===== src/rtl/uart_pkg.sv =====
// Shared UART definitions: FSM state encoding and parity-mode codes used by TX and RX.
package uart_pkg;

    typedef enum logic [2:0] {
        StIdle   = 3'd0,
        StStart  = 3'd1,
        StData   = 3'd2,
        StParity = 3'd3,
        StStop   = 3'd4
    } uart_state_e;

    localparam logic [1:0] PAR_NONE = 2'b00;
    localparam logic [1:0] PAR_EVEN = 2'b01;
    localparam logic [1:0] PAR_ODD  = 2'b10;

    function automatic logic parity_enabled(logic [1:0] mode);
        return (mode == PAR_EVEN) || (mode == PAR_ODD);
    endfunction

    // Odd parity inverts the XOR reduction of the payload.
    function automatic logic parity_bit(logic [1:0] mode, logic payload_xor);
        return (mode == PAR_ODD) ? ~payload_xor : payload_xor;
    endfunction

endpackage


===== src/rtl/uart_baud_tick.sv =====
// Bit timer: counts 0..CLKS_PER_BIT-1 while enabled and flags the terminal count.
module uart_baud_tick #(
    parameter int unsigned CLKS_PER_BIT = 868,
    localparam int unsigned CNT_W = $clog2(CLKS_PER_BIT)
) (
    input  logic             clock,
    input  logic             reset_n,
    input  logic             clear,
    input  logic             enable,
    output logic             tick,
    output logic [CNT_W-1:0] count
);

    localparam logic [CNT_W-1:0] LAST = CNT_W'(CLKS_PER_BIT - 1);

    assign tick = enable && (count == LAST);

    always_ff @(posedge clock or negedge reset_n) begin
        if (!reset_n) begin
            count <= '0;
        end else if (clear) begin
            count <= '0;
        end else if (enable) begin
            count <= tick ? '0 : count + CNT_W'(1);
        end
    end

endmodule


===== src/rtl/uart_tx_cfg.sv =====
// Configurable UART transmitter: 5..9 data bits, optional even/odd parity, one or two stop bits.
module uart_tx_cfg
    import uart_pkg::*;
#(
    parameter int unsigned DATA_BITS    = 8,
    parameter int unsigned CLKS_PER_BIT = 868
) (
    input  logic                 clock,
    input  logic                 reset_n,
    input  logic                 tx_valid,
    input  logic [DATA_BITS-1:0] tx_data,
    input  logic [1:0]           parity_mode,
    input  logic                 stop_two,
    output logic                 tx_ready,
    output logic                 tx_serial,
    output logic                 tx_busy,
    output logic                 tx_done
);

    localparam int unsigned CNT_W = $clog2(CLKS_PER_BIT);
    localparam int unsigned IDX_W = $clog2(DATA_BITS);
    localparam logic [IDX_W-1:0] LAST_BIT = IDX_W'(DATA_BITS - 1);
    localparam logic [CNT_W-1:0] PRE_LAST = CNT_W'(CLKS_PER_BIT - 2);

    uart_state_e          state_q;
    logic [DATA_BITS-1:0] data_q;
    logic [1:0]           mode_q;
    logic                 two_q;
    logic [IDX_W-1:0]     bit_idx_q;
    logic [IDX_W-1:0]     next_idx;
    logic                 stop_idx_q;
    logic                 stop_last;
    logic                 tick;
    logic [CNT_W-1:0]     count;

    assign tx_ready  = (state_q == StIdle);
    assign tx_busy   = (state_q != StIdle);
    assign next_idx  = bit_idx_q + IDX_W'(1);
    assign stop_last = (stop_idx_q == two_q);

    uart_baud_tick #(
        .CLKS_PER_BIT(CLKS_PER_BIT)
    ) u_baud_tick (
        .clock  (clock),
        .reset_n(reset_n),
        .clear  (tx_ready),
        .enable (tx_busy),
        .tick   (tick),
        .count  (count)
    );

    always_ff @(posedge clock or negedge reset_n) begin
        if (!reset_n) begin
            state_q    <= StIdle;
            tx_serial  <= 1'b1;
            tx_done    <= 1'b0;
            data_q     <= '0;
            mode_q     <= PAR_NONE;
            two_q      <= 1'b0;
            bit_idx_q  <= '0;
            stop_idx_q <= 1'b0;
        end else begin
            tx_done <= 1'b0;
            unique case (state_q)
                StIdle: begin
                    tx_serial  <= 1'b1;
                    bit_idx_q  <= '0;
                    stop_idx_q <= 1'b0;
                    if (tx_valid) begin
                        data_q    <= tx_data;
                        mode_q    <= parity_mode;
                        two_q     <= stop_two;
                        state_q   <= StStart;
                        tx_serial <= 1'b0;
                    end
                end
                StStart: begin
                    if (tick) begin
                        state_q   <= StData;
                        tx_serial <= data_q[0];
                    end
                end
                StData: begin
                    if (tick) begin
                        if (bit_idx_q == LAST_BIT) begin
                            bit_idx_q <= '0;
                            if (parity_enabled(mode_q)) begin
                                state_q   <= StParity;
                                tx_serial <= parity_bit(mode_q, ^data_q);
                            end else begin
                                state_q   <= StStop;
                                tx_serial <= 1'b1;
                            end
                        end else begin
                            bit_idx_q <= next_idx;
                            tx_serial <= data_q[next_idx];
                        end
                    end
                end
                StParity: begin
                    if (tick) begin
                        state_q   <= StStop;
                        tx_serial <= 1'b1;
                    end
                end
                StStop: begin
                    // Registered pulse: raise it one cycle early so it lands on the final cycle.
                    if (stop_last && (count == PRE_LAST)) begin
                        tx_done <= 1'b1;
                    end
                    if (tick) begin
                        if (stop_last) begin
                            state_q    <= StIdle;
                            stop_idx_q <= 1'b0;
                        end else begin
                            stop_idx_q <= 1'b1;
                        end
                    end
                end
                default: begin
                    state_q   <= StIdle;
                    tx_serial <= 1'b1;
                end
            endcase
        end
    end

endmodule


===== config.mk =====
export PLATFORM = ihp-sg13g2
export DESIGN_NAME = uart_tx_cfg
export DESIGN_NICKNAME = d
export VERILOG_FILES = /design/src/rtl/uart_pkg.sv /design/src/rtl/uart_baud_tick.sv /design/src/rtl/uart_tx_cfg.sv
export SDC_FILE = /design/constraint.sdc
export NUM_CORES = 1
export LEC_CHECK = 0
export ABC_AREA = 1
export BUFFER_PORTS_ARGS = -buffer_cell sg13g2_buf_2
export CAP_MARGIN = 10
export CORE_MARGIN = 35
export CORE_UTILIZATION = 50
export DETAILED_ROUTE_END_ITERATION = 10
export PLACE_DENSITY = 0.7
export SKIP_CTS_REPAIR_TIMING = 1
export SLEW_MARGIN = 5
export SYNTH_ARGS = -nofsm -noshare
export SYNTH_HDL_FRONTEND = slang
export SYNTH_SLANG_ARGS = --single-unit

===== constraint.sdc =====
create_clock -name clock -period 3.05 [get_ports clock]
set_input_delay 0.1525 -clock clock [delete_from_list [all_inputs] [get_ports clock]]
set_output_delay 0.1525 -clock clock [all_outputs]
set_load 0.01 [all_outputs]

==> results.md, run 1 <==
* Final Hold Vio Count at 0
* Worst skew pair latency at roughly 0.22 ns
* Final Skew at around 0.0033 ns
* Synth top area share at between 50% and 60%
* CP most frequent cell: inv_1
* Synth Area per Inst at 15.35 sq um
* #FFs+latches synth at 30
* FF/Latch Area at 1470 sq um
* Ant diodes at 0
* CTS tree: done
* Post-DP HPWL at 3.731 mm
* Max-fanout violation count at 0
* Seq/Total Area, Yosys at around half
* Status: finished clean
* Fin crit period at roughly 1.3 ns
* CTS sink count at 30
* Area Growth Syn to Fin at 11.26%
* Initial core utilization at between 50% and 60%
* Antenna-violating nets left at 0
* FILL cells at between 300 and 400
* Area contributors post-synth: dfrbpq_1 50%, nand2_1 7.5%, nor2_1 7.2%, mux2_1 5.0%, inv_1 4.3%
* CP Launch Type: flip-flop
* Hold WC Path Type: in2reg
* Fin Setup TNS at 0 ns
* Worst-path clk slew at around 0.04 ns
* Post-synth net total at just over 200
* Synth warn at 1
* Buffers and inverters on the worst path at 4
* Total CTS buffers at 9
* Worst path cell trace: nor2_1 -> inv_1 -> nor2_2 -> buf_1 -> inv_1 -> nor2_1 -> inv_1 -> nand3_1 -> nand3b_1 -> o21ai_1
* Fraction of layout cells with a size suffix above 1 at between 10% and 20%
* Maximum clock path buffer count at 2
* Max cap viols at 0
* Grt total ovfl at 0
* Actual slew at the worst max-slew pin at 0.2992 ns
* Die Ht at about 150 um
* CP max stage delay at around 0.23 ns
* CP max FO at 8
* DR vias/cell at between 5 and 6
* Setup violators final at 0
* Vias at between 1000 and 1500
* Required time worst endpoint at 3.13 ns
* Area leader, netlist: dfrbpq_1
* Vias in the first global route at between 1000 and 1500
* Critical path type: reg2reg
* Final wirelength at roughly 4.7 mm
* Row count at 19
* Antenna violations before repair at 0
* CP arrival at roughly 1.4 ns
* I/O Pins at 18
* Max Slew Vio Count at 0
* CORE AREA at 5481 sq um
* Critical path's slowest cell: dfrbpq_1
* First-pass GRT wire length at between 7 and 8 mm
* Area of the multi-input gates at approximately 1300 sq um
* DR iter-0 viols at 75
* Highest Clock Rate at just under 800 MHz
* RSZ-0062 raised after global routing: false
* Tapcell Cnt at 0
* Gr usage total at under 10%
* CP top delay family: simple AND/OR/NAND/NOR gates
* Metal4 wire length at around 73 um
* Pwr dens at 440.4 nW/um^2
* Clk root buf: buf_4
* Distinct cell type count after synthesis at 23
* DIE AREA at roughly 21000 sq um
* Largest net degree at the start of global routing at 9
* Critical Path Sink Type: flip-flop
* H-tree Lvls at 3
* Placer congestion estimate at around 0.51
* DRT Metal2 WL at around 2.3 mm
* Synth Instances at 190
* Drt pass-1 iters at 4
* Worst slew margin at a little under 90%
* Most frequent cells in the layout: 30 x nand2_1, 30 x dfrbpq_1, 29 x nor2_1
* Nets at roughly 240
* Input/output buffers at 17
* Die W at about 150 um
* Leakage at 0.1505 uW
* Drt drc at 0
* Finished Core Util at about three fifths
* Final cycle utilization of the critical path at 41.87%
* DR WL/cell at around 21 um
* Worst IR Drop VDD at 5911 uV
* WL Metal3 at about 2.3 mm
* Netlist Area Pre-Place at between 2000 and 3000 sq um
## path summary, 6_finish.rpt
| kind | cells past startpoint | end | slack [ns] | from |
|---|---|---|---|---|
| max | 10 | state_q[2] | 1.77 | state_q[2] |
| min | 3 | data_q[5] | 0.11 | tx_data[5] |
| max reg2reg | 10 | state_q[2] | 1.77 | state_q[2] |
| min reg2reg | 1 | u_baud_tick.count[0] | 0.29 | u_baud_tick.count[0] |
| max in group asynchronous | 4 | u_baud_tick.count[5] | 2.21 | reset_n |
| min in group asynchronous | 1 | data_q[3] | 0.12 | reset_n |
## registers in the layout (all words and copies together), names as in the netlist
name	count
bit_idx_q	3
data_q	8
mode_q	2
state_q	3
stop_idx_q	1
two_q	1
tx_done	1
tx_serial	1
u_baud_tick.count	10
## routing by layer
layer   global-route usage, %  share of wire [%]
Metal2                  6.863                 49
Metal3                  5.753                 50
Metal4                      0                1.6
Metal5                      0                  0
## tightest hold or removal path: cells and delay by family
| kind | cells | cell delay, ns |
|---|---|---|
| AO/OA/AOI/OAI | 1 | 0.03 |
| buffers and inverters | 1 | 0.05 |
| AND/OR/NAND/NOR | 1 | 0.03 |
## logic make-up after synthesis
| kind of cell | Yosys count | synth area share [%] |
|---|---|---|
| muxes | 8 | 4.978 |
| DFF | 30 | 50.40 |
| xor gates and xnor gates | 11 | 5.476 |
| and+or+nand+nor | 97 | 28.13 |
| buffers and inverters | 26 | 5.165 |
| AOI/OAI and AO/OA | 18 | 5.849 |
## per-stage QoR
step | hold slack [ns] | instance area, sq um | total power (uW) | setup slack [ns] | cells
after floorplan | 0.2495 | 2916 | 1120 | 1.974 | 190
after global placement | 0.2705 | 3103 | 1224 | 1.825 | 212
after detailed placement | 0.2791 | 3103 | 1241 | 1.777 | 212
after CTS | 0.1040 | 3244 | 1443 | 1.769 | 223
after global routing | 0.09879 | 3244 | 1523 | 1.635 | 223
final | 0.1131 | 3244 | 1429 | 1.773 | 223
## power by group
part           internal [uW]  switching [uW]
sequential               696            68.1
clock                    109            90.3
combinational            214             251
## cell usage after synthesis
library cell	number
nor2b_1	2
xnor2_1	6
nand2_1	30
inv_1	23
o21ai_1	10
nand3_1	10
nand2_2	5
nand2b_1	2
inv_2	1
nor3_2	2
buf_2	2
nor2_2	1
nand3b_1	1
xor2_1	5
a21o_1	2
a21oi_1	6
nor4_2	1
nand4_1	2
nor3_1	11
mux2_1	8
dfrbpq_1	30
nor4_1	1
nor2_1	29
## area by class of cell
type | instances | area share, %
inverters | 24 | 4.083
flip-flops and latches | 30 | 45.30
clock inverters | 2 | 0.3356
repair buffers | 24 | 6.320
multi-input cells | 134 | 39.93
clock buffers | 9 | 4.027
Power figures use the tool's default switching activity.
==> run 2: changes to the inputs <==
- PLACE_DENSITY: 0.7 -> 0.73
- clock period: 3.05 -> 1.05 ns (I/O delays scaled with it)
==> results.md, run 2 (synthesis results as in run 1) <==
* CP arrival at 1.22 ns (was 1.36 ns)
* Final wirelength at 5.122 mm (was 4.682 mm)
* CP Launch Type: flip-flop (unchanged)
* Max cap viols at 0 (unchanged)
* Most common cell after layout, fill and taps aside: nand2_1
* Worst IR Drop VDD at 12100 uV (was 5911 uV)
* Worst skew pair latency at 0.22 ns (about the same)
* Post-DP HPWL at 4.003 mm (was 3.731 mm)
* Nets at 259 (was 237)
* Worst setup margin at -0.07506 ns (was 1.773 ns)
* Critical Path Sink Type: flip-flop (unchanged)
* Total CTS buffers at 9 (unchanged)
* Actual slew at the worst max-slew pin at 0.2272 ns (was 0.2992 ns)
* CTS tree: done (unchanged)
* Drt drc at 0 (unchanged)
* CORE AREA at 5481 sq um (unchanged)
* Fin crit period at 1.125 ns (was 1.277 ns)
* Clk root buf: buf_4 (unchanged)
* CP top delay family: simple AND/OR/NAND/NOR gates (unchanged)
* Vias at 1370 (was 1266)
* Drt pass-1 iters at 4 (unchanged)
* Worst path cell trace: inv_4 -> nor4_2 -> nand3_1 -> buf_4 -> buf_1 -> buf_8 -> a21o_1 -> nor2_2 -> a21oi_1 (was nor2_1 -> inv_1 -> nor2_2 -> buf_1 -> inv_1 -> nor2_1 -> inv_1 -> nand3_1 -> nand3b_1 -> o21ai_1)
* CTS sink count at 30 (unchanged)
* RSZ-0062 raised after global routing: true (was false)
* Gr usage total at 3.199% (was 3.131%)
* Die W at 146.4 um (unchanged)
* Antenna violations before repair at 0 (unchanged)
* DIE AREA at 21420 sq um (unchanged)
* Ant diodes at 0 (unchanged)
* Largest net degree at the start of global routing at 9 (unchanged)
* Final Skew at 0.008197 ns (was 0.003277 ns)
* Maximum clock path buffer count at 2 (unchanged)
* Critical path startpoint: u_baud_tick.count[5] (was state_q[2])
* Final Hold Vio Count at 0 (unchanged)
* Die Ht at 146.4 um (unchanged)
* Final cycle utilization of the critical path at 107.1% (was 41.87%)
* Fin Setup TNS at -0.3767 ns (was 0 ns)
* Row count at 19 (unchanged)
* Critical path's slowest cell: dfrbpq_2 (was dfrbpq_1)
* Critical path type: reg2reg (unchanged)
* Worst slew margin at 90.94% (was 88.07%)
* Buffers and inverters on the worst path at 4 (unchanged)
* Fraction of layout cells with a size suffix above 1 at 24.49% (was 16.14%)
* CP max stage delay at 0.20 ns (was 0.23 ns)
* Biggest registers after layout: u_baud_tick.count x10, data_q x8 (unchanged)
* H-tree Lvls at 3 (unchanged)
* Placer congestion estimate at 0.5036 (was 0.5065)
* DR WL/cell at 20.91 um (was 21.00 um)
* Setup violators final at 6 (was 0)
* Area Growth Syn to Fin at 19.91% (was 11.26%)
* Grt total ovfl at 0 (unchanged)
* First-pass GRT wire length at 7.891 mm (was 7.509 mm)
* I/O Pins at 18 (unchanged)
* Antenna-violating nets left at 0 (unchanged)
* Failing checks: setup timing
* Highest Clock Rate at 888.8 MHz (was 783.1 MHz)
* Vias in the first global route at 1404 (was 1290)
* DR iter-0 viols at 60 (was 75)
* Hold path start: tx_data[5] (unchanged)
* Hold WC Path Type: in2reg (unchanged)
* Largest register FFs at 10 (unchanged)
* Required time worst endpoint at 1.14 ns (was 3.13 ns)
* Reg2reg setup slack at -0.08 ns (was 1.77 ns)
* Origin of the critical flop-to-flop path: u_baud_tick.count[5] (was state_q[2])
* Top reg by flops: u_baud_tick.count (unchanged)
* Tapcell Cnt at 0 (unchanged)
* Pwr dens at 1245 nW/um^2 (was 440.4 nW/um^2)
* Max-fanout violation count at 0 (unchanged)
* Input/output buffers at 17 (unchanged)
* CP max FO at 4 (was 8)
* Worst-path clk slew at 0.03 ns (was 0.04 ns)
* Leakage at 0.1383 uW (was 0.1505 uW)
* Pre-CTS WS at -0.06098 ns (was 1.777 ns)
* DR vias/cell at 5.592 (was 5.677)
* Max Slew Vio Count at 0 (unchanged)
* Most frequent cells in the layout: 27 x nand2_1, 25 x nor2_1, 24 x inv_1, 24 x dfrbpq_1, 22 x buf_2 (was 30 x nand2_1, 30 x dfrbpq_1, 29 x nor2_1)
* Status: finished, violations left (was finished clean)
* Initial core utilization at 53.19% (unchanged)
[run 2: cell count changes in the layout (fill, tap and decap cells not counted), sizes merged]
cell  change
buf      +22
[run 2: final timing paths]
kind | endpoint | cells after the start
setup reg to reg | bit_idx_q[0] | 9
min in group asynchronous | data_q[6] | 1
max in group asynchronous | u_baud_tick.count[3] | 2
hold reg to reg | tx_done | 2
setup / recovery | bit_idx_q[0] | 9
hold / removal | data_q[5] | 3
[run 2: where the power goes]
group	internal, uW	switching [uW]	total [uW]
Combinational	719	821	1540
Sequential	2040	191	2230
Clock	318	267	585
[run 2: metrics by stage]
step / cells / total power (uW) / hold slack [ns] / utilization (%) / area, sq um
after detailed placement: 226 / 3693 / 0.2357 / 58.69 / 3217
after global routing: 245 / 4614 / 0.005841 / 63.79 / 3496
after global placement: 226 / 3629 / 0.2297 / 58.69 / 3217
final: 245 / 4354 / 0.01833 / 63.79 / 3496
after CTS: 237 / 4276 / 0.01621 / 61.27 / 3358
after floorplan: 190 / 3260 / 0.1495 / - / 2918
[run 2: worst register-to-register path, stage by stage (launching register included)]
cell,delay (ns)
dfrbpq_2,0.20
inv_4,0.03
nor4_2,0.16
nand3_1,0.11
buf_4,0.10
buf_1,0.08
buf_8,0.08
a21o_1,0.15
nor2_2,0.07
a21oi_1,0.03
[run 2: routing by layer]
| metal | vias to the layer above | GRT usage, % | routed length, um |
|---|---|---|---|
| Metal1 | 750 | - | - |
| Metal5 | - | 0 | 0 |
| Metal2 | 600 | 7.230 | 2670 |
| Metal3 | 20 | 5.705 | 2351 |
| Metal4 | 0 | 0 | 99 |
[run 2: final cells by class]
cell class / instances / area, sq um
flip-flops and latches: 30 / 1481
clock inverters: 2 / 10.89
repair buffers: 46 / 404.6
fillers: 296 / 1985
multi-input cells: 134 / 1332
inverters: 24 / 137.9
clock buffers: 9 / 130.6
==> run 3: changes to the inputs <==
- CELL_PAD_IN_SITES_DETAIL_PLACEMENT: not set -> 1
- CELL_PAD_IN_SITES_GLOBAL_PLACEMENT: not set -> 2
- CORE_UTILIZATION: 50 -> 34
- HOLD_SLACK_MARGIN: not set -> 0.12
- PLACE_DENSITY: 0.73 -> 0.75
==> results.md, run 3 (synthesis results as in run 1) <==
* Fraction of layout cells with a size suffix above 1 at 26.02% (was 24.49%)
* Final cell count without fillers at 269 (was 245)
* CORE AREA at 8012 sq um (was 5481 sq um)
* Seq pwr share at 48.5% (was 51.2%)
* DIE AREA at 26440 sq um (was 21420 sq um)
* Total CTS buffers at 9 (unchanged)
* Largest register FFs at 10 (unchanged)
* Final cycle utilization of the critical path at 101.2% (was 107.1%)
* Placer congestion estimate at 0.4771 (was 0.5036)
* Setup violators final at 4 (was 6)
* Sw Ratio at 30.67% (was 29.37%)
* Placed Cells at 237 (was 226)
* Drt drc at 0 (unchanged)
* Clk root buf: buf_4 (unchanged)
* H-tree Lvls at 3 (unchanged)
* Area Growth Syn to Fin at 30.74% (was 19.91%)
* Required time worst endpoint at 1.14 ns (about the same)
* Max cap viols at 0 (unchanged)
* Gr usage total at 3.294% (was 3.199%)
* FILL cells at 585 (was 296)
* Maximum clock path buffer count at 2 (unchanged)
* Ant diodes at 0 (unchanged)
* Final Power at 4590 uW (was 4354 uW)
* Most frequent cells in the layout: 33 x buf_1, 25 x nor2_1, 24 x nand2_1 (was 27 x nand2_1, 25 x nor2_1, 24 x inv_1, 24 x dfrbpq_1, 22 x buf_2)
* Worst slew margin at 90.55% (was 90.94%)
* Failing checks: setup timing (unchanged)
* I/O Pins at 18 (unchanged)
* Worst path cell trace: nand2_2 -> nor3_2 -> nand3_1 -> buf_4 -> nand2_2 -> nand3b_1 -> buf_4 -> o21ai_1 (was inv_4 -> nor4_2 -> nand3_1 -> buf_4 -> buf_1 -> buf_8 -> a21o_1 -> nor2_2 -> a21oi_1)
* Sw power at 1408 uW (was 1279 uW)
* Worst skew pair latency at 0.22 ns (about the same)
* Hold WC Path Type: in2reg (unchanged)
* CP max stage delay at 0.19 ns (was 0.20 ns)
* CTS tree: done (unchanged)
* CTS sink count at 30 (unchanged)
* Buffers and inverters on the worst path at 2 (was 4)
* Die W at 162.6 um (was 146.4 um)
* Final Hold Vio Count at 0 (unchanged)
* Comb power frac at 38.3% (was 35.4%)
* Critical path's slowest cell: dfrbpq_2 (unchanged)
* Max-fanout violation count at 0 (unchanged)
* Tapcell Cnt at 0 (unchanged)
* Placed Area at 3299 sq um (was 3217 sq um)
* Design area at 3812 sq um (was 3496 sq um)
* Die Ht at 162.6 um (was 146.4 um)
* Vias at 1516 (was 1370)
* Input/output buffers at 17 (unchanged)
* Worst IR Drop VDD at 18620 uV (was 12100 uV)
* CP max FO at 6 (was 4)
* Actual slew at the worst max-slew pin at 0.2369 ns (was 0.2272 ns)
* Largest net degree at the start of global routing at 9 (unchanged)
* RSZ-0062 raised after global routing: true (unchanged)
* Grt total ovfl at 0 (unchanged)
* Final wirelength at 6.488 mm (was 5.122 mm)
* Pint at 3182 uW (was 3075 uW)
* Critical Path Sink Type: flip-flop (unchanged)
* DR iter-0 viols at 74 (was 60)
* DR WL/cell at 24.12 um (was 20.91 um)
* Post-DP HPWL at 4.808 mm (was 4.003 mm)
* Top reg by flops: u_baud_tick.count (unchanged)
* Drt pass-1 iters at 4 (unchanged)
* Clock Power Share at 13.2% (was 13.4%)
* Critical path type: reg2reg (unchanged)
* CP arrival at 1.15 ns (was 1.22 ns)
* DR vias/cell at 5.636 (was 5.592)
* Initial core utilization at 36.39% (was 53.19%)
* Row count at 23 (was 19)
* CP top delay family: simple AND/OR/NAND/NOR gates (unchanged)
* Worst-path clk slew at 0.04 ns (was 0.03 ns)
* Status: finished, violations left (unchanged)
* Highest Clock Rate at 941.1 MHz (was 888.8 MHz)
* Nets at 283 (was 259)
* First-pass GRT wire length at 9.741 mm (was 7.891 mm)
* Final Skew at 0.008695 ns (was 0.008197 ns)
* Vias in the first global route at 1573 (was 1404)
* CP Launch Type: flip-flop (unchanged)
* Pwr dens at 1204 nW/um^2 (was 1245 nW/um^2)
* Biggest registers after layout: u_baud_tick.count x10, data_q x8 (unchanged)
* Max Slew Vio Count at 0 (unchanged)
* Worst setup margin at -0.01262 ns (was -0.07506 ns)
* Antenna violations before repair at 0 (unchanged)
* Antenna-violating nets left at 0 (unchanged)
* Fin crit period at 1.063 ns (was 1.125 ns)
* Leakage at 0.2540 uW (was 0.1383 uW)
* Most common cell after layout, fill and taps aside: buf_1 (was nand2_1)
run 3: changes by cell type in the layout (fill, tap and decap cells not counted), sizes merged:
cell / previous run / this run
dlygate4sd3: 0 / 12
buf: 55 / 67
run 3: worst reg2reg max path, delay by kind of cell, from the launching register on:
family | cells | stage delay [ns]
AO/OA/AOI/OAI | 1 | 0.09
AND/OR/NAND/NOR | 5 | 0.44
buffers and inverters | 2 | 0.21
flip-flops | 1 | 0.19
run 3: worst paths after layout:
| path | start | end | slack (ns) | cells past startpoint |
|---|---|---|---|---|
| min in group asynchronous | reset_n | bit_idx_q[1] | 0.42 | 2 |
| setup / recovery | u_baud_tick.count[8] | state_q[2] | -0.01 | 8 |
| max in group asynchronous | reset_n | state_q[1] | 0.31 | 3 |
| hold / removal | tx_valid | data_q[1] | 0.16 | 4 |
| setup reg to reg | u_baud_tick.count[8] | state_q[2] | -0.01 | 8 |
| hold reg to reg | stop_idx_q | stop_idx_q | 0.31 | 2 |
run 3: power groups by stage:
stage / Sequential [uW] / Combinational (uW) / Clock [uW]
after global placement: 2210 / 1550 / 0
after floorplan: 2180 / 1080 / 0
after detailed placement: 2220 / 1620 / 0
after CTS: 2210 / 1640 / 631
after global routing: 2260 / 1970 / 680
final: 2230 / 1760 / 606
run 3: cell type report:
class,count,area (sq um),share of cell area [%]
Clock inverter,2,10.89,0.2856
Inverter,24,136.1,3.570
Multi-Input combinational cell,134,1359,35.65
Timing Repair Buffer,70,689.5,18.09
Clock buffer,9,130.6,3.427
Sequential cell,30,1486,38.98
run 3: through the flow:
stage	setup slack [ns]	hold WS (ns)	TNS, ns	util [%]
floorplan	0.004425	0.1495	0	-
global placement	0.01428	0.2269	0	41.17
detailed placement	-0.04690	0.2381	-0.2436	41.17
CTS	-0.06590	0.0009818	-0.4196	42.93
global route	-0.06333	0.1614	-0.4924	47.58
finish	-0.01262	0.1614	-0.03489	47.58
run 3: routing by layer:
metal	GRT usage (%)	part of all wire [%]	routed length, um
Metal2	7.877	55	3568
Metal4	0.05028	1.6	107
Metal3	5.491	43	2812
Metal5	0	0	0
